This design was run with a modified .lib file in place of the original IHP SG13G2 PDK's. Gate delays, capacitances and power were changed (see the excerpt below), so these are not the results of the original IHP SG13G2. The PDK's .lef, .gds and wire RC files are unchanged.

### config.mk
export PLATFORM = ihp-sg13g2
export DESIGN_NAME = router_port_arbiter
export DESIGN_NICKNAME = d
export VERILOG_FILES = /design/src/rtl/router_port_arbiter.sv
export SDC_FILE = /design/constraint.sdc
export NUM_CORES = 1
export LEC_CHECK = 0
export BUFFER_PORTS_ARGS = -buffer_cell sg13g2_buf_2
export CORE_MARGIN = 25
export CORE_UTILIZATION = 51
export DETAILED_ROUTE_END_ITERATION = 8
export LIB_FILES = /design/modified/sg13g2_stdcell_typ_1p20V_25C.lib
export PLACE_DENSITY = 0.95
export SLEW_MARGIN = 40
export SYNTH_ARGS = -nofsm -noshare
export SYNTH_HDL_FRONTEND = slang
export SYNTH_SLANG_ARGS = --single-unit
### constraint.sdc
create_clock -name clk -period 3.4 [get_ports clk]
set_input_delay 0.85 -clock clk [delete_from_list [all_inputs] [get_ports clk]]
set_output_delay 0.85 -clock clk [all_outputs]
set_load 0.01 [all_outputs]
### src/rtl/router_port_arbiter.sv
// Round-robin arbiter feeding a single registered output slot (EMPTY/FULL FSM).
// Optional per-requester grant counters are enabled with the ARB_STATS_EN macro.
module router_port_arbiter #(
   parameter int WIDTH_packet = 14,
   parameter int NUM_REQ      = 3,
   parameter int WIDTH_cnt    = 16
) (
   input  logic                            clk,
   input  logic                            reset,
   input  logic [NUM_REQ-1:0]              in_valid,
   input  logic [NUM_REQ*WIDTH_packet-1:0] in_data,
   output logic [NUM_REQ-1:0]              in_ready,
   output logic                            out_valid,
   output logic [WIDTH_packet-1:0]         out_data,
   input  logic                            out_ready,
   output logic [1:0]                      grant_id,
   output logic                            busy
`ifdef ARB_STATS_EN
   ,
   output logic [NUM_REQ*WIDTH_cnt-1:0]    grant_cnt
`endif
);

   typedef enum logic {
      EMPTY = 1'b0,
      FULL  = 1'b1
   } state_t;

   state_t                    state_r;
   state_t                    state_next_s;
   logic [1:0]                last_grant_r;
   logic [WIDTH_packet-1:0]   out_data_r;
   logic [1:0]                grant_id_r;

   logic [3:0]                in_valid_ext_s;
   logic                      win_found_s;
   logic [1:0]                win_idx_s;
   logic [2:0]                idx_v;
   logic                      slot_avail_s;
   logic                      accept_s;
   logic                      out_fire_s;
   logic [WIDTH_packet-1:0]   sel_data_s;

   // Parameter sanity checks at elaboration
   if (NUM_REQ < 2 || NUM_REQ > 4) begin : g_bad_num_req
      $error("router_port_arbiter: NUM_REQ must be 2..4");
   end
   if (WIDTH_cnt < 1 || WIDTH_packet < 1) begin : g_bad_width
      $error("router_port_arbiter: widths must be positive");
   end

   // Round-robin search starting one past the last accepted requester
   always_comb begin
      in_valid_ext_s = 4'(in_valid);
      win_found_s    = 1'b0;
      win_idx_s      = 2'd0;
      idx_v          = 3'd0;
      for (int k = 1; k <= NUM_REQ; k++) begin
         idx_v = {1'b0, last_grant_r} + 3'(k);
         idx_v = (idx_v >= 3'(NUM_REQ)) ? (idx_v - 3'(NUM_REQ)) : idx_v;
         if (!win_found_s && in_valid_ext_s[idx_v[1:0]]) begin
            win_found_s = 1'b1;
            win_idx_s   = idx_v[1:0];
         end else begin
            win_found_s = win_found_s;
         end
      end
   end

   // Winner packet select
   always_comb begin
      sel_data_s = {WIDTH_packet{1'b0}};
      for (int i = 0; i < NUM_REQ; i++) begin
         if (win_idx_s == 2'(i)) begin
            sel_data_s = in_data[i*WIDTH_packet +: WIDTH_packet];
         end else begin
            sel_data_s = sel_data_s;
         end
      end
   end

   // Handshake decode and next-state logic
   always_comb begin
      slot_avail_s = (state_r == EMPTY) || out_ready;
      accept_s     = win_found_s && slot_avail_s && !reset;
      out_fire_s   = (state_r == FULL) && out_ready;
      in_ready     = {NUM_REQ{1'b0}};
      state_next_s = state_r;
      if (accept_s) begin
         in_ready = {{(NUM_REQ-1){1'b0}}, 1'b1} << win_idx_s;
      end else begin
         in_ready = {NUM_REQ{1'b0}};
      end
      case (state_r)
         EMPTY:   state_next_s = accept_s ? FULL : EMPTY;
         FULL:    state_next_s = (out_fire_s && !accept_s) ? EMPTY : FULL;
         default: state_next_s = EMPTY;
      endcase
   end

   // State, output slot and round-robin pointer
   always_ff @(posedge clk) begin
      if (reset) begin
         state_r      <= EMPTY;
         out_data_r   <= {WIDTH_packet{1'b0}};
         grant_id_r   <= 2'd0;
         last_grant_r <= 2'(NUM_REQ - 1);
      end else begin
         state_r <= state_next_s;
         if (accept_s) begin
            out_data_r   <= sel_data_s;
            grant_id_r   <= win_idx_s;
            last_grant_r <= win_idx_s;
         end
      end
   end

   assign out_valid = (state_r == FULL);
   assign out_data  = out_data_r;
   assign grant_id  = grant_id_r;
   assign busy      = (|in_valid) || out_valid;

`ifdef ARB_STATS_EN
   logic [NUM_REQ*WIDTH_cnt-1:0] grant_cnt_r;

   // Saturating accepted-transfer counters, one per requester
   always_ff @(posedge clk) begin
      if (reset) begin
         grant_cnt_r <= {(NUM_REQ*WIDTH_cnt){1'b0}};
      end else begin
         for (int i = 0; i < NUM_REQ; i++) begin
            if (in_ready[i] && (grant_cnt_r[i*WIDTH_cnt +: WIDTH_cnt] != {WIDTH_cnt{1'b1}})) begin
               grant_cnt_r[i*WIDTH_cnt +: WIDTH_cnt] <=
                  grant_cnt_r[i*WIDTH_cnt +: WIDTH_cnt] + WIDTH_cnt'(1);
            end
         end
      end
   end

   assign grant_cnt = grant_cnt_r;
`endif

endmodule

### ihp-sg13g2_excerpts/config.mk
# From ihp-sg13g2/config.mk (excerpt)
# A value set with ?= is a default, which the design's own settings replace.
export DONT_USE_CELLS += \
sg13g2_lgcp_1 \
sg13g2_sighold \
sg13g2_slgcp_1 \
sg13g2_dfrbp_2
export IO_PLACER_V ?= Metal2
export IO_PLACER_H ?= Metal3
export CORE_MARGIN ?= 17.5
export PLACE_DENSITY ?= 0.65
export MIN_ROUTING_LAYER    ?= Metal2
export MAX_ROUTING_LAYER    ?= Metal5
### ihp-sg13g2_excerpts/tech.lef
# From ihp-sg13g2/lef/sg13g2_tech.lef (excerpt)
LAYER Metal1
  TYPE ROUTING ;
  DIRECTION HORIZONTAL ;
  PITCH 0.42 ;
  WIDTH 0.16 ;
END Metal1
LAYER Metal2
  TYPE ROUTING ;
  DIRECTION VERTICAL ;
  PITCH 0.48 ;
  WIDTH 0.20 ;
END Metal2
LAYER Metal3
  TYPE ROUTING ;
  DIRECTION HORIZONTAL ;
  PITCH 0.42 ;
  WIDTH 0.20 ;
END Metal3
LAYER Metal4
  TYPE ROUTING ;
  DIRECTION VERTICAL ;
  PITCH 0.48 ;
  WIDTH 0.20 ;
END Metal4
LAYER Metal5
  TYPE ROUTING ;
  DIRECTION HORIZONTAL ;
  PITCH 0.42 ;
  WIDTH 0.20 ;
END Metal5
# From ihp-sg13g2/lef/sg13g2_stdcell.lef (excerpt)
SITE CoreSite
  CLASS CORE ;
  SIZE 0.48 BY 3.78 ;
END CoreSite
### ihp-sg13g2_excerpts/setRC.tcl
# From ihp-sg13g2/setRC.tcl (excerpt)
# Resistance in kohm and capacitance in pF, per um of wire. Final timing uses extracted values instead.
set_layer_rc -layer Metal2 -resistance 2.53519E-03 -capacitance 1.69121E-04
set_layer_rc -layer Metal3 -resistance 1.54329E-03 -capacitance 1.82832E-04
set_layer_rc -layer Metal4 -resistance 6.31424E-04 -capacitance 1.66454E-04
set_layer_rc -layer Metal5 -resistance 6.84051E-04 -capacitance 8.57431E-05
set_wire_rc -signal -resistance 2.07259E-03 -capacitance 1.73072E-04
set_wire_rc -clock -resistance 2.48603E-03 -capacitance 1.44812E-04
### ihp-sg13g2_excerpts/modified/cells.lib
/* modified .lib (not the original values) */
/* An excerpt, not the whole library; the values are the modified ones that the flow read. Cells:
   for some kinds of gate, the type with the most instances after synthesis (run 1). Some cells of
   the worst setup path after synthesis (run 1) are included. Some of that path's arcs have their
   delay table, with only the index points near the path's slews and loads. Further tables are
   examples, with their first few index points only. Everything else is left out. */
/* /design/modified/sg13g2_stdcell_typ_1p20V_25C.lib (modified) */
library (sg13g2_stdcell_typ_1p20V_25C) {
  delay_model : table_lookup;
  capacitive_load_unit (1,pf);
  leakage_power_unit : "1pW";
  time_unit : "1ns";
  voltage_unit : "1V";
  nom_voltage : 1.2;
  power_lut_template (POWER_7x7ds1) {
    variable_1 : input_transition_time;
    variable_2 : total_output_net_capacitance;
  }
  lu_table_template (TIMING_DELAY_7x7ds1) {
    variable_1 : input_net_transition;
    variable_2 : total_output_net_capacitance;
  }
  power_lut_template (passive_POWER_7x1ds1) {
    variable_1 : input_transition_time;
  }
  cell (sg13g2_a21oi_1) {
    area : 9.072;
    cell_leakage_power : 117.911;
    pin (Y) {
      direction : "output";
      function : "!((A1*A2)+B1)";
      timing () {
        related_pin : "A1";
        timing_sense : negative_unate;
        timing_type : combinational;
        cell_rise (TIMING_DELAY_7x7ds1) {
          index_1 ("0.0186, 0.0966");
          index_2 ("0.001, 0.0234, 0.039");
          values ( \
            "0.045972, 0.175129, 0.263361", \
            "0.0711948, 0.206939, 0.295587" \
          );
        }
      }
    }
    pin (A1) {
      direction : "input";
      capacitance : 0.00397837;
    }
    pin (A2) {
      direction : "input";
      capacitance : 0.00402533;
    }
    pin (B1) {
      direction : "input";
      capacitance : 0.00379934;
    }
  }
  cell (sg13g2_and2_1) {
    area : 9.072;
    cell_leakage_power : 196.782;
    pin (X) {
      direction : "output";
      function : "(A*B)";
    }
    pin (A) {
      direction : "input";
      capacitance : 0.00261884;
    }
    pin (B) {
      direction : "input";
      capacitance : 0.0026122;
    }
  }
  cell (sg13g2_and3_1) {
    area : 12.7008;
    pin (X) {
      direction : "output";
      function : "(A*B*C)";
      timing () {
        related_pin : "A";
        timing_sense : positive_unate;
        timing_type : combinational;
        cell_rise (TIMING_DELAY_7x7ds1) {
          index_1 ("0.0186, 0.0966, 0.174");
          index_2 ("0.001, 0.0234");
          values ( \
            "0.122265, 0.225091", \
            "0.165512, 0.269032", \
            "0.196995, 0.302603" \
          );
        }
      }
    }
    pin (A) {
      direction : "input";
      capacitance : 0.00261179;
    }
    pin (B) {
      direction : "input";
      capacitance : 0.00258984;
    }
    pin (C) {
      direction : "input";
      capacitance : 0.00259815;
    }
  }
  cell (sg13g2_buf_1) {
    area : 7.2576;
    cell_leakage_power : 100.388;
    pin (X) {
      direction : "output";
      function : "A";
      timing () {
        related_pin : "A";
        timing_sense : positive_unate;
        timing_type : combinational;
        cell_rise (TIMING_DELAY_7x7ds1) {
          index_1 ("0.0186, 0.0966");
          index_2 ("0.0234, 0.039");
          values ( \
            "0.092252, 0.127113", \
            "0.119382, 0.1543" \
          );
        }
        cell_fall (TIMING_DELAY_7x7ds1) {
          index_1 ("0.0186, 0.0966");
          index_2 ("0.0234, 0.039");
          values ( \
            "0.0863128, 0.114219", \
            "0.113709, 0.141668" \
          );
        }
      }
    }
    pin (A) {
      direction : "input";
      capacitance : 0.00301031;
    }
  }
  cell (sg13g2_buf_2) {
    area : 9.072;
    pin (X) {
      direction : "output";
      function : "A";
      timing () {
        related_pin : "A";
        timing_sense : positive_unate;
        timing_type : combinational;
        cell_rise (TIMING_DELAY_7x7ds1) {
          index_1 ("0.0966, 0.174");
          index_2 ("0.001, 0.0468, 0.078");
          values ( \
            "0.0748067, 0.131778, 0.166752", \
            "0.0941864, 0.152343, 0.18737" \
          );
        }
      }
    }
    pin (A) {
      direction : "input";
      capacitance : 0.00348362;
    }
  }
  cell (sg13g2_dfrbpq_1) {
    area : 48.9888;
    cell_leakage_power : 454.359;
    pin (Q) {
      direction : "output";
      function : "IQ";
      timing () {
        related_pin : "CLK";
        timing_sense : non_unate;
        timing_type : rising_edge;
        cell_rise (TIMING_DELAY_7x7ds1) {
          index_1 ("0.0186, 0.0966, 0.174");
          index_2 ("0.001, 0.0234, 0.039");
          values ( \
            "0.117234, 0.166167, 0.198654", \
            "0.145412, 0.194776, 0.227351", \
            "0.164664, 0.213938, 0.246503" \
          );
        }
      }
    }
    pin (CLK) {
      direction : "input";
      capacitance : 0.00304665;
      internal_power () {
        rise_power (passive_POWER_7x1ds1) {
          index_1 ("0.0186, 0.0966, 0.174");
          values ( \
            "0.00706995, 0.00682272, 0.00683962" \
          );
        }
      }
    }
    pin (D) {
      direction : "input";
      capacitance : 0.00156158;
    }
    pin (RESET_B) {
      direction : "input";
      capacitance : 0.00559533;
    }
    ff (IQ,IQN) {
      clear : "RESET_B'";
      clocked_on : "CLK";
      next_state : "D";
    }
  }
  cell (sg13g2_inv_1) {
    area : 5.4432;
    cell_leakage_power : 44.7323;
    pin (Y) {
      direction : "output";
      function : "!(A)";
      timing () {
        related_pin : "A";
        timing_sense : negative_unate;
        timing_type : combinational;
        cell_rise (TIMING_DELAY_7x7ds1) {
          index_1 ("0.0186, 0.0966, 0.174");
          index_2 ("0.001, 0.0234, 0.039");
          values ( \
            "0.0252946, 0.104423, 0.157609", \
            "0.0489951, 0.156676, 0.211981", \
            "0.0608349, 0.198067, 0.259822" \
          );
        }
      }
    }
    pin (A) {
      direction : "input";
      capacitance : 0.00389973;
    }
  }
  cell (sg13g2_nand4_1) {
    area : 10.8864;
    cell_leakage_power : 73.2574;
    pin (Y) {
      direction : "output";
      function : "!(A*B*C*D)";
      timing () {
        related_pin : "A";
        timing_sense : negative_unate;
        timing_type : combinational;
        cell_rise (TIMING_DELAY_7x7ds1) {
          index_1 ("0.0186, 0.0966");
          index_2 ("0.001, 0.0234, 0.039");
          values ( \
            "0.0226212, 0.0753245, 0.111211", \
            "0.043596, 0.111218, 0.148188" \
          );
        }
      }
      internal_power () {
        related_pin : "D";
        rise_power (POWER_7x7ds1) {
          index_1 ("0.0186, 0.0966");
          index_2 ("0.001, 0.0234, 0.039");
          values ( \
            "0.00158228, 0.00155686, 0.00155505", \
            "0.0014452, 0.00150046, 0.00146589" \
          );
        }
      }
    }
    pin (A) {
      direction : "input";
      capacitance : 0.00350266;
    }
    pin (B) {
      direction : "input";
      capacitance : 0.00367261;
    }
    pin (C) {
      direction : "input";
      capacitance : 0.00369547;
    }
    pin (D) {
      direction : "input";
      capacitance : 0.00365919;
    }
  }
  cell (sg13g2_nor2_1) {
    area : 7.2576;
    pin (Y) {
      direction : "output";
      function : "!(A+B)";
      timing () {
        related_pin : "A";
        timing_sense : negative_unate;
        timing_type : combinational;
        cell_rise (TIMING_DELAY_7x7ds1) {
          index_1 ("0.0186, 0.0966, 0.174");
          index_2 ("0.001, 0.0234, 0.039");
          values ( \
            "0.0335583, 0.138334, 0.210157", \
            "0.0524885, 0.163232, 0.235297", \
            "0.0627744, 0.184957, 0.257941" \
          );
        }
      }
    }
    pin (A) {
      direction : "input";
      capacitance : 0.00307109;
    }
    pin (B) {
      direction : "input";
      capacitance : 0.00294825;
    }
  }
  cell (sg13g2_nor2b_1) {
    area : 9.072;
    cell_leakage_power : 97.6935;
    pin (Y) {
      direction : "output";
      function : "!(A+!B_N)";
    }
    pin (A) {
      direction : "input";
      capacitance : 0.00295271;
    }
    pin (B_N) {
      direction : "input";
      capacitance : 0.00228859;
    }
  }
  cell (sg13g2_o21ai_1) {
    area : 9.072;
    cell_leakage_power : 108.91;
    pin (Y) {
      direction : "output";
      function : "!((A1+A2)*B1)";
      timing () {
        related_pin : "A1";
        timing_sense : negative_unate;
        timing_type : combinational;
        cell_rise (TIMING_DELAY_7x7ds1) {
          index_1 ("0.0186, 0.0966");
          index_2 ("0.001, 0.0234");
          values ( \
            "0.0534732, 0.178902", \
            "0.0762786, 0.204826" \
          );
        }
      }
      internal_power () {
        related_pin : "B1";
        rise_power (POWER_7x7ds1) {
          index_1 ("0.0186, 0.0966, 0.174");
          index_2 ("0.001, 0.0234, 0.039");
          values ( \
            "0.00108747, 0.00141724, 0.00141235", \
            "0.000988987, 0.00126568, 0.00129071", \
            "0.0010842, 0.0011728, 0.00126035" \
          );
        }
      }
    }
    pin (A1) {
      direction : "input";
      capacitance : 0.00296696;
    }
    pin (A2) {
      direction : "input";
      capacitance : 0.00293973;
    }
    pin (B1) {
      direction : "input";
      capacitance : 0.00282447;
    }
  }
  cell (sg13g2_or2_1) {
    area : 9.072;
    cell_leakage_power : 108.001;
    pin (X) {
      direction : "output";
      function : "(A+B)";
      timing () {
        related_pin : "A";
        timing_sense : positive_unate;
        timing_type : combinational;
        cell_rise (TIMING_DELAY_7x7ds1) {
          index_1 ("0.0186, 0.0966, 0.174");
          index_2 ("0.001, 0.0234");
          values ( \
            "0.0603124, 0.130905", \
            "0.100078, 0.17123", \
            "0.125722, 0.197804" \
          );
        }
      }
    }
    pin (A) {
      direction : "input";
      capacitance : 0.00303656;
    }
    pin (B) {
      direction : "input";
      capacitance : 0.00282546;
    }
  }
  cell (sg13g2_tiehi) {
    area : 7.2576;
    cell_leakage_power : 84.1958;
    pin (L_HI) {
      direction : "output";
      function : "1";
    }
  }
}
(results with the modified .lib)
* Yosys cells after proc, flatten, opt, wreduce, memory -nomap -nowiden
Cells that the tools add are included.
** Storage, ports and cells
- Bits in registers :: 19
- Input bits :: 48
- Output and inout bits :: 21
- Word-level logic and storage cells :: 56
** Operators by class
- $add $sub $neg :: 6
- $lt $le $gt $ge :: 6
- Eq/ne operators :: 2
- Shift-type cells :: 1
- Mux-type cells :: 22
- Bitwise logic cells :: 1
- Reduce and logical (&&, ||, !) cells :: 14
** Operator list (number)
- 14-bit 2-to-1 mux :: 3
- 2-bit 2-to-1 mux :: 6
- 3-bit by 2-bit >= comparator with 1-bit output, second input constant :: 3
- 2-bit by 3-bit < comparator with 1-bit output, second input constant :: 3
- 1-bit 2-to-1 mux :: 8
- 2-bit by 2-bit adder with 3-bit output, second input constant :: 2
- 1-bit binary-select mux with 2-bit select :: 3
- 1-bit logical AND :: 6
- 2-bit subtractor, second input constant :: 3
- 1-bit zero test :: 4
- 2-bit by 1-bit adder with 3-bit output, second input constant :: 1
- 3-bit 2-to-1 mux :: 1
- 3-bit OR reduction :: 1
- 1-bit by 2-bit << shifter with 3-bit output, first input constant :: 1
- 2-bit by 1-bit == test with 1-bit output, second input constant :: 1
- 2-bit == test, second input constant :: 1
- 2-bit zero test :: 1
- 1-bit logical OR :: 2
- 1-bit case mux with 2 select lines :: 1
- 1-bit NOT :: 1

* Longest topological paths before layout
Gate-level depths: netlist (run 1).
- Depth after elaboration :: 18
- Gate-level depth with buffers :: 7
- Depth with buffers taken out :: 4

* Worst setup path after synthesis (run 1)
No wires, ideal clock.
- Path kind :: input-to-output
- Start point :: input port reset
- End point :: output port in_ready[0]
- Arrival :: 1.433 ns
- Data required time :: 2.550 ns
- Path slack :: 1.117 ns
- Cell stages on the path :: 5
- Path buffers :: 3
- Cells stage by stage :: buf_1 -> nor2_1 -> buf_1 -> buf_2 -> and3_1
** On the way
- Word-level cells in the longest chain between the ends :: 3
** Ends and longest elaborated chain
- start, declared :: line 9 : input logic reset,
- 1-bit zero test :: line 85 : accept_s = win_found_s && slot_avail_s && !reset;
- 1-bit logical AND :: line 85
- 3-bit 2-to-1 mux :: line 89 : if (accept_s) begin
- end, declared :: line 12 : output logic [NUM_REQ-1:0] in_ready,
No other way between the ends.

* Worst setup path in the final report (run 1)
- Start point :: input port in_valid[0]
- End point :: output port in_ready[2]
** On the way
- Word-level cells in the longest chain between the ends :: 12
- Elaborated cells on any way between the ends :: 20
- Classes of those cells :: shift (1); mux (13); reduce/logical (6)
** Ends and longest elaborated chain
- start, declared :: line 10 : input logic [NUM_REQ-1:0] in_valid,
- 1-bit binary-select mux with 2-bit select :: line 61 : if (!win_found_s && in_valid_ext_s[idx_v[1:0]]) begin
- 1-bit 2-to-1 mux (not written as such) :: line 61
- 1-bit 2-to-1 mux :: line 61
- 1-bit zero test :: line 61
- 1-bit logical AND :: line 61
- 1-bit 2-to-1 mux :: line 61
- 1-bit zero test :: line 61
- 1-bit logical AND :: line 61
- 1-bit 2-to-1 mux :: line 61
- 1-bit logical AND (2 in series) :: line 85
- 3-bit 2-to-1 mux * :: line 89
Mark *: on every way between the ends. The rest lies on a longest branch, timed or not. The select of a mux whose other input is x is not followed.

* Use of the excerpt's cells after synthesis (run 1)
** Cells by type
- nand4_1 :: number 56, area of all instances 609.6 um^2
- dfrbpq_1 :: number 18, area of all instances 881.8 um^2
- o21ai_1 :: number 18, area of all instances 163.3 um^2
- nor2b_1 :: number 16, area of all instances 145.2 um^2
- buf_1 :: number 12, area of all instances 87.1 um^2
- buf_2 :: number 7, area of all instances 63.5 um^2
- inv_1 :: number 5, area of all instances 27.2 um^2
- a21oi_1 :: number 4, area of all instances 36.3 um^2
- or2_1 :: number 3, area of all instances 27.2 um^2
- nor2_1 :: number 3, area of all instances 21.8 um^2
- and2_1 :: number 2, area of all instances 18.1 um^2
- and3_1 :: number 1, area of all instances 12.7 um^2
- tiehi :: number 1, area of all instances 7.3 um^2
- other types (8) :: number 10, area of all instances 114.3 um^2
- total :: number 156, area of all instances 2215.3 um^2

* Worst setup path after synthesis (run 1), arc by arc
No wires, ideal clock.
** Launch
- Path kind :: input-to-output
- Arrival at the input port :: 0.8500 ns
** Arc by arc
- buf_1 :: pins A to X, edges fall to fall, slew at the input 0.0000 ns, fanout 10, load 0.0291 pF, cell delay 0.0900 ns
- nor2_1 :: pins A to Y, edges fall to rise, slew at the input 0.0773 ns, fanout 1, load 0.0030 pF, cell delay 0.0578 ns
- buf_1 :: pins A to X, edges rise to rise, slew at the input 0.0400 ns, fanout 9, load 0.0325 pF, cell delay 0.1201 ns
- buf_2 :: pins A to X, edges rise to rise, slew at the input 0.1124 ns, fanout 10, load 0.0367 pF, cell delay 0.1234 ns
- and3_1 :: pins A to X, edges rise to rise, slew at the input 0.0688 ns, fanout 1, load 0.0100 pF, cell delay 0.1916 ns
** At the end point
- Arrival :: 1.4328 ns
- Data required time :: 2.5500 ns
- Path slack :: 1.1172 ns

(results with the modified .lib)
==> results by group, run 1 <==
Global route
  • Grt ovf: 0
  • Wire length of the first global-routing pass: 9.85 mm
  • Largest net degree at the start of global routing: 9
  • Number of antenna violations at the first check in global routing: 0
  • Via count of the first global-routing pass: 1457
  • Gr usage total: 6.65%

Floorplanning
  • Die height: approximately 120 um
  • Starting utilization of the core area: 52.8%
  • Row cnt: 17
  • Core Area: 4190 sq um
  • Die Area: 13400 sq um
  • Boundary Pins: around 70
  • Horizontal die dimension: 116 um
  • Tap cells: 0

Clock tree
  • CTS root buffer: sg13g2_buf_2
  • CTS tree: built
  • Clock transition time at the flip-flop clock pins of the worst setup and hold paths: 0.05 ns
  • Post-CTS Setup Repair Bufs: 0
  • CTS Hold Bufs: 0
  • Cts repair resizes: 0
  • Depth of the CTS H-tree: 2
  • CTS buffer count: 5
  • Later-pin clock latency in the skew report: 0.16 ns
  • Buffer depth of the longest clock path: 2
  • CTS sink count: 18

Critical path
  • Kind of end point of the critical path: output port
  • Register-to-register setup slack: around 2.3 ns
  • Cells on worst reg2reg path: 7
  • Crit path arrival time: approximately 1.7 ns
  • Category of the most critical setup path: in -> out
  • Required time worst endpoint: 2.55 ns
  • Critical Path Start Type: input pin
  • Worst reg2reg startpoint: out_valid$_SDFF_PP0_
  • Capture instance of the worst register-to-register path: out_data[5]$_SDFFE_PP0P_
  • Max FO, Critical Path: 8

Synthesis
  • Prevailing post-synth register cell: sg13g2_dfrbpq_1
  • Synthesis-stage register bit count: 18
  • Commonest cells post-synth: sg13g2_nand4_1 (56), sg13g2_dfrbpq_1 (18), sg13g2_o21ai_1 (18)
  • Fraction of synthesized cell area taken by the top area cell type: 39.8%
  • Post-synth top area cell: sg13g2_dfrbpq_1
  • Cell types with the largest area share after synthesis: sg13g2_dfrbpq_1 (40%), sg13g2_nand4_1 (28%), sg13g2_o21ai_1 (7.4%)
  • Synth Cell Area: 2220 sq um
  • Post-Synthesis Mean Instance Area: around 14 sq um
  • Count of cell types in the netlist: 21
  • Register area share after synthesis: roughly 40%
  • Warning count from the yosys run: 1
  • Synthesized instance count: 156
  • Leading cell type by number of instances after synthesis: sg13g2_nand4_1

Place
  • Port-buffer cells: 68
  • Placed Cells: roughly 240
  • Placer congestion estimate: between 0.5 and 0.6
  • HPWL after DPL: about 5.5 mm

Route
  • Remaining antenna violation count after routing: 0
  • First drt pass iteration count: 4
  • DRC violation count after routing: 0
  • DRC marker count from the first detailed-route iteration: 196
  • Mean number of vias per cell: about 6.0
  • Mean routed wirelength per cell: roughly 26 um
  • Vias: ~1500
  • Total length of routed wires: 6.41 mm

STA
  • Setup Skew: 0.00487 ns
  • Number of hold violations in the final report: 0
  • Setup tns final: 0 ns
  • Final Slew Violations: 0
  • Fraction of the cycle the final worst path needs: 74.3%
  • Transition time at the pin with the least slew margin: 0.358 ns
  • Setup Viol. Count Final: 0
  • Minimum period implied by the final worst setup slack: 2.52 ns
  • Final Hold Slack: 0.251 ns
  • Worst slew margin relative to its limit: between 80% and 90%
  • RSZ-0062 raised after global routing: no
  • Maximum operating frequency: 0.396 GHz
  • Max-fanout violation count: 0

Power
  • Internal power consumption: 0.261 mW
  • Leakage power total: 109 nW
  • Worst supply voltage drop on vdd: 1.76 mV
  • Sequential power share: 54.7%
  • Total power after layout: approximately 0.39 mW
  • Sw Ratio: 32.6%
  • Share of total power in the clock network: about a fifth
  • Total net switching power: 0.126 mW
  • Relative contribution of combinational cells to total power: approximately a quarter
  • Power per unit of standard cell area: around 130 nW/um^2

Layout
  • Filler cell count in the final layout: 224
  • Final std cells w/o fill: 246
  • Nets: 294
  • Layout cell share with drive strength beyond 1: 30.1%
  • Area Overhead vs Synth: 34.2%
  • Diodes inserted: 0

Min path
  • Startpoint of the most critical hold path: grant_id[1]$_SDFFE_PP0P_
  • Type of the worst min-delay path: reg -> reg
  • Destination of the worst hold path: grant_id[1]$_SDFFE_PP0P_
  • Hold-critical path depth: 2

Outcome
  • Status: finished, final reports clean

Run
  • Max-cap violations: 0
## sequential cells by signal, indices dropped and copies added, names as in the netlist
register,cells
grant_id,1
last_grant_r,2
out_data,14
out_valid,1
## power groups by stage
stage,clock network (mW),registers [mW],logic [mW]
finish,0.0732,0.212,0.102
floorplan,0,0.216,0.0554
global placement,0,0.212,0.100
detailed placement,0,0.214,0.101
CTS,0.0756,0.212,0.102
global route,0.0859,0.213,0.115
## layer usage
metal   track usage (%)  part of all wire, %  wire length, um
Metal5                0                 0.28               18
Metal4            0.170                  8.4              537
Metal2             18.7                   53             3410
Metal3             8.93                   38             2440
## logic make-up after synthesis
family,count (synthesis),synth area share (%)
simple gates,86,39.8
buf+inv,26,9.34
compound gates,25,10.7
flops,18,39.8
other cells,1,0.328
## critical path, cell delays in order
cell and delay [ns]:
sg13g2_buf_2 0.07, sg13g2_and2_1 0.12, sg13g2_o21ai_1 0.28, sg13g2_nand3_1 0.21
sg13g2_inv_1 0.08, sg13g2_buf_2 0.08
## metrics by stage
step           setup WS (ns)  utilization [%]  instance area, sq um
2_1_floorplan           1.12                -                  2340
3_3_place_gp           0.920             69.5                  2910
3_5_place_dp           0.884             69.5                  2910
4_1_cts                0.883             70.9                  2970
5_1_grt                0.801             70.9                  2970
6_report               0.875             70.9                  2970
## area by class of cell
| class | count | area (sq um) | area share, % |
|---|---|---|---|
| Multi-Input combinational cell | 111 | 1120 | 37.6 |
| Clock buffer | 7 | 59.9 | 2.01 |
| Tie cell | 18 | 131 | 4.39 |
| Sequential cell | 18 | 882 | 29.7 |
| Timing Repair Buffer | 87 | 755 | 25.4 |
| Inverter | 5 | 27.2 | 0.915 |
## how the worst max path moves through the flow
stage	from	end	slack, ns	cells after the start
floorplan	reset	in_ready[0]	1.12	5
global placement	in_valid[0]	in_ready[2]	0.92	6
detailed placement	in_valid[0]	in_ready[2]	0.88	6
CTS	in_valid[0]	in_ready[2]	0.88	6
global route	in_valid[0]	in_ready[2]	0.80	6
finish	in_valid[0]	in_ready[2]	0.88	6
## cell usage in the layout, fill, tap and decap left out, drive strengths merged
| master | Yosys | final |
|---|---|---|
| dfrbpq | 18 | 18 |
| a22oi | 1 | 1 |
| or3 | 1 | 1 |
| o21ai | 18 | 18 |
| nand2 | 1 | 1 |
| and2 | 2 | 2 |
| nor2b | 16 | 16 |
| nand2b | 1 | 1 |
| or2 | 3 | 3 |
| nand3 | 2 | 2 |
| nand4 | 56 | 56 |
| buf | 21 | 94 |
| a21oi | 5 | 5 |
| a21o | 1 | 1 |
| and3 | 1 | 1 |
| tiehi | 1 | 18 |
| nor2 | 3 | 3 |
| inv | 5 | 5 |
(Power assumes the default switching activity.)
==> inputs of run 2 (changes only) <==
--- a/config.mk
+++ b/config.mk
@@ -7,10 +7,10 @@
 export LEC_CHECK = 0
 export BUFFER_PORTS_ARGS = -buffer_cell sg13g2_buf_2
 export CORE_MARGIN = 25
-export CORE_UTILIZATION = 51
+export CORE_UTILIZATION = 43
 export DETAILED_ROUTE_END_ITERATION = 8
 export LIB_FILES = /design/modified/sg13g2_stdcell_typ_1p20V_25C.lib
-export PLACE_DENSITY = 0.95
+export PLACE_DENSITY = 0.88
 export SLEW_MARGIN = 40
 export SYNTH_ARGS = -nofsm -noshare
 export SYNTH_HDL_FRONTEND = slang
==> constraint.sdc (replaced) <==
create_clock -name clk -period 2.05 [get_ports clk]
set_input_delay 0.5125 -clock clk [delete_from_list [all_inputs] [get_ports clk]]
set_output_delay 0.5125 -clock clk [all_outputs]
set_load 0.01 [all_outputs]
(results with the modified .lib)
==> results by group, run 2 (synthesis results as in run 1) <==
Power
  • Power per unit of standard cell area: 225 nW/um^2
  • Worst supply voltage drop on vdd: about 1.7 mV
  • Internal power consumption: approximately 0.46 mW
  • Total net switching power: ~0.22 mW
  • Sw Ratio: about a third
  • Sequential power share: 51.3%
  • Leakage power total: 156 nW
  • Share of total power in the clock network: a little under a quarter
  • Relative contribution of combinational cells to total power: 25.6%

STA
  • RSZ-0062 raised after global routing: no
  • Setup Skew: 0.00630 ns
  • Final Slew Violations: 0
  • Maximum operating frequency: between 0.5 and 0.6 GHz
  • Setup Viol. Count Final: 0
  • Fraction of the cycle the final worst path needs: 82.1%
  • Worst slew margin relative to its limit: 90.9%
  • Number of hold violations in the final report: 0
  • Setup tns final: 0 ns
  • Transition time at the pin with the least slew margin: between 0.2 and 0.25 ns
  • Final Hold Slack: approximately 0.24 ns
  • Minimum period implied by the final worst setup slack: between 1.5 and 2 ns
  • Max-fanout violation count: 0

Floorplanning
  • Horizontal die dimension: approximately 120 um
  • Die height: about 120 um
  • Tap cells: 0
  • Die Area: 14800 sq um
  • Starting utilization of the core area: 45.8%
  • Boundary Pins: 69
  • Row cnt: 18
  • Core Area: roughly 4800 sq um

Layout
  • Filler cell count in the final layout: 296
  • Nets: 300
  • Leading cell type in the layout, fill and taps excluded: sg13g2_buf_2
  • Final core area utilization: roughly 63%
  • Flip-flop count of the largest register, all copies and words added: 14
  • Area Overhead vs Synth: 37.4%
  • Layout cell share with drive strength beyond 1: between 20% and 30%
  • Leading cell types in the layout, fill and taps excluded: sg13g2_buf_2 (68), sg13g2_nand4_1 (56), sg13g2_buf_1 (27)
  • Diodes inserted: 0

Clock tree
  • Later-pin clock latency in the skew report: ~0.16 ns
  • CTS buffer count: 5
  • Buffer depth of the longest clock path: 2
  • Clock transition time at the flip-flop clock pins of the worst setup and hold paths: 0.03 ns
  • Depth of the CTS H-tree: 2
  • CTS root buffer: sg13g2_buf_4
  • Post-CTS Setup Repair Bufs: 0
  • CTS Hold Bufs: 0
  • CTS tree: built
  • Cts repair resizes: 0
  • CTS sink count: 18

Critical path
  • Max FO, Critical Path: 8
  • Required time worst endpoint: 1.54 ns
  • Category of the most critical setup path: in -> out
  • Kind of end point of the critical path: output port
  • Critical Path Start Type: input pin
  • Crit path arrival time: 1.17 ns

Route
  • Mean routed wirelength per cell: about 27 um
  • DRC violation count after routing: 0
  • Remaining antenna violation count after routing: 0
  • First drt pass iteration count: 4
  • Vias: 1555
  • Mean number of vias per cell: approximately 6
  • Total length of routed wires: around 6.8 mm
  • DRC marker count from the first detailed-route iteration: 146

Global route
  • Wire length of the first global-routing pass: around 10 mm
  • Via count of the first global-routing pass: 1521
  • Gr usage total: 6.60%
  • Grt ovf: 0
  • Largest net degree at the start of global routing: 9
  • Number of antenna violations at the first check in global routing: 0

Run
  • Max-cap violations: 0

Outcome
  • Status: finished, final reports clean

Place
  • Placer congestion estimate: 0.536
  • HPWL after DPL: just under 6 mm
  • Port-buffer cells: 68

Min path
  • Type of the worst min-delay path: reg -> reg
-- run 2: cell types whose count changed in the layout (fill, tap and decap cells not counted), sizes merged --
| cell | delta |
|---|---|
| buf | +6 |
-- run 2: final timing paths --
path                                 start                  endpoint  slack [ns]  cells past startpoint
setup reg to reg      out_valid$_SDFF_PP0_  out_data[5]$_SDFFE_PP0P_        0.85                      8
hold / removal    grant_id[1]$_SDFFE_PP0P_  grant_id[1]$_SDFFE_PP0P_        0.24                      2
hold reg to reg   grant_id[1]$_SDFFE_PP0P_  grant_id[1]$_SDFFE_PP0P_        0.24                      2
setup / recovery               in_valid[0]               in_ready[0]        0.37                      4
-- run 2: per-stage QoR --
| step | area (sq um) | cells | setup slack [ns] | power, mW |
|---|---|---|---|---|
| after floorplan | 2340 | 173 | 0.442 | 0.451 |
| after global placement | 2960 | 245 | 0.387 | 0.526 |
| after detailed placement | 2960 | 245 | 0.380 | 0.529 |
| after CTS | 3040 | 252 | 0.380 | 0.690 |
| after global routing | 3040 | 252 | 0.311 | 0.730 |
| final | 3040 | 252 | 0.367 | 0.685 |
-- run 2: power groups by stage --
| stage | Clock [mW] | Combinational [mW] | Sequential [mW] |
|---|---|---|---|
| 2_1_floorplan | 0 | 0.0919 | 0.359 |
| 3_3_place_gp | 0 | 0.172 | 0.353 |
| 3_5_place_dp | 0 | 0.174 | 0.355 |
| 4_1_cts | 0.163 | 0.175 | 0.352 |
| 5_1_grt | 0.178 | 0.197 | 0.355 |
| 6_report | 0.158 | 0.175 | 0.352 |
-- run 2: final cells by class --
cell class	instances	area (sq um)	share of cell area (%)
sequential	18	882	29.0
multi-input combinational	111	1120	36.8
inverter	5	27.2	0.894
timing repair buffer	93	798	26.2
clock buffer	7	87.1	2.86
tie	18	131	4.29
-- run 2: worst max-delay path: stages --
cell           delay, ns
sg13g2_buf_2        0.07
sg13g2_and2_1       0.26
sg13g2_and3_1       0.25
sg13g2_buf_2        0.08
-- run 2: layer usage --
layer / vias up / wire length (um) / track usage [%]
Metal1: 779 / - / -
Metal2: 682 / 3400 / 17.3
Metal3: 92 / 2970 / 9.95
Metal4: 2 / 428 / 0
Metal5: - / 11 / 0
==> inputs of run 3 (changes only) <==
--- a/config.mk
+++ b/config.mk
@@ -7,10 +7,10 @@
 export LEC_CHECK = 0
 export BUFFER_PORTS_ARGS = -buffer_cell sg13g2_buf_2
 export CORE_MARGIN = 25
-export CORE_UTILIZATION = 43
+export CORE_UTILIZATION = 48
 export DETAILED_ROUTE_END_ITERATION = 8
 export LIB_FILES = /design/modified/sg13g2_stdcell_typ_1p20V_25C.lib
-export PLACE_DENSITY = 0.88
+export PLACE_DENSITY = 0.92
 export SLEW_MARGIN = 40
 export SYNTH_ARGS = -nofsm -noshare
 export SYNTH_HDL_FRONTEND = slang
==> constraint.sdc (replaced) <==
create_clock -name clk -period 1.6 [get_ports clk]
set_input_delay 0.4 -clock clk [delete_from_list [all_inputs] [get_ports clk]]
set_output_delay 0.4 -clock clk [all_outputs]
set_load 0.01 [all_outputs]
(results with the modified .lib)
==> results by group, run 3 (synthesis results as in run 1) <==
Clock tree
  • Clock transition time at the flip-flop clock pins of the worst setup and hold paths: around 0.050 ns
  • Post-CTS Setup Repair Bufs: 0
  • CTS buffer count: 5
  • Later-pin clock latency in the skew report: approximately 0.16 ns
  • CTS tree: built
  • Cts repair resizes: 0
  • CTS Hold Bufs: 0
  • Depth of the CTS H-tree: 2
  • CTS root buffer: sg13g2_buf_2
  • Buffer depth of the longest clock path: 2
  • CTS sink count: 18

Place
  • HPWL after DPL: 5.62 mm
  • Port-buffer cells: 68
  • Post-detailed-placement cell area: between 2000 and 3000 sq um
  • Placer congestion estimate: approximately 0.58

Floorplanning
  • Die height: 118 um
  • Starting utilization of the core area: 51.3%
  • Core Area: 4320 sq um
  • Boundary Pins: 69
  • Row cnt: 17
  • Die Area: between 10000 and 15000 sq um
  • Tap cells: 0
  • Horizontal die dimension: 118 um

STA
  • Fraction of the cycle the final worst path needs: 86.5%
  • Final Hold Slack: 0.252 ns
  • RSZ-0062 raised after global routing: no
  • Setup Skew: 0.00434 ns
  • Worst slew margin relative to its limit: slightly above 90%
  • Setup Viol. Count Final: 0
  • Setup tns final: 0 ns
  • Max-fanout violation count: 0
  • Final Slew Violations: 0
  • Minimum period implied by the final worst setup slack: ~1.4 ns
  • Maximum operating frequency: 0.723 GHz
  • Transition time at the pin with the least slew margin: 0.164 ns
  • Number of hold violations in the final report: 0

Global route
  • Wire length of the first global-routing pass: 10.1 mm
  • Number of antenna violations at the first check in global routing: 0
  • Largest net degree at the start of global routing: 9
  • Via count of the first global-routing pass: 1500
  • Grt ovf: 0
  • Gr usage total: 6.65%

Power
  • Total power after layout: 0.832 mW
  • Power per unit of standard cell area: 276 nW/um^2
  • Worst supply voltage drop on vdd: 3.30 mV
  • Leakage power total: roughly 110 nW

Route
  • Wire length on Metal2: ~3.1 mm
  • Metal3 wirelength from detailed routing: 3.30 mm
  • DRC marker count from the first detailed-route iteration: 174
  • First drt pass iteration count: 4
  • DRC violation count after routing: 0
  • Remaining antenna violation count after routing: 0
  • Total length of routed wires: ~6.7 mm
  • Mean number of vias per cell: between 5 and 6
  • Mean routed wirelength per cell: 26.5 um
  • Vias: 1474
  • Metal4 wire length: 240 um

Critical path
  • Category of the most critical setup path: in -> out
  • Critical Path Start Type: input pin
  • Required time worst endpoint: 1.20 ns
  • Kind of end point of the critical path: output port
  • Max FO, Critical Path: 5
  • Source of the critical timing path: in_valid[0]
  • Worst reg2reg startpoint: out_valid$_SDFF_PP0_
  • Crit path arrival time: 0.98 ns

Min path
  • Startpoint of the most critical hold path: grant_id[1]$_SDFFE_PP0P_
  • Type of the worst min-delay path: reg -> reg

Layout
  • Nets: 300
  • Flip-flop count of the largest register, all copies and words added: 14
  • Layout cell share with drive strength beyond 1: around 30%
  • Filler cell count in the final layout: 249
  • Diodes inserted: 0
  • Leading cell types in the layout, fill and taps excluded: sg13g2_buf_2 (73), sg13g2_nand4_1 (56), sg13g2_buf_1 (27)
  • Post-Layout Inst Area: 3020 sq um
  • Leading cell type in the layout, fill and taps excluded: sg13g2_buf_2
  • Final core area utilization: between 60 and 70%
  • Area Overhead vs Synth: 36.2%

Run
  • Max-cap violations: 0

Outcome
  • Status: finished, final reports clean
## run 3: worst max-delay path: stages
cell and delay [ns]:
sg13g2_buf_2 0.07, sg13g2_and2_1 0.13, sg13g2_o21ai_1 0.10, sg13g2_nand3_1 0.13, sg13g2_inv_1 0.07, sg13g2_buf_2 0.07
## run 3: routing by layer
metal | GRT usage, % | vias to the layer above | part of all wire [%]
Metal5 | 0 | - | 0.66
Metal4 | 0 | 5 | 3.6
Metal3 | 11.7 | 55 | 49
Metal2 | 15.3 | 639 | 46
Metal1 | - | 775 | -
## run 3: report_power, final
group          internal (mW)  switching [mW]
sequential             0.430          0.0181
combinational         0.0766           0.148
clock                 0.0497           0.110
## run 3: path summary, 6_finish.rpt
path	to	slack, ns	cells past startpoint
setup / recovery	in_ready[2]	0.22	6
hold / removal	grant_id[1]$_SDFFE_PP0P_	0.25	2
setup reg to reg	out_data[1]$_SDFFE_PP0P_	0.53	7
hold reg to reg	grant_id[1]$_SDFFE_PP0P_	0.25	2
## run 3: layout make-up
type,count,area (sq um),area share [%]
Multi-Input combinational cell,111,1120,37.1
Sequential cell,18,882,29.2
Timing Repair Buffer,93,798,26.5
Tie cell,18,131,4.33
Clock buffer,7,59.9,1.98
Inverter,5,27.2,0.902
## run 3: stage by stage
stage,std cells,worst slack [ns]
after global routing,252,0.168
after global placement,245,0.246
final,252,0.216
after floorplan,173,0.217
after CTS,252,0.216
after detailed placement,245,0.221
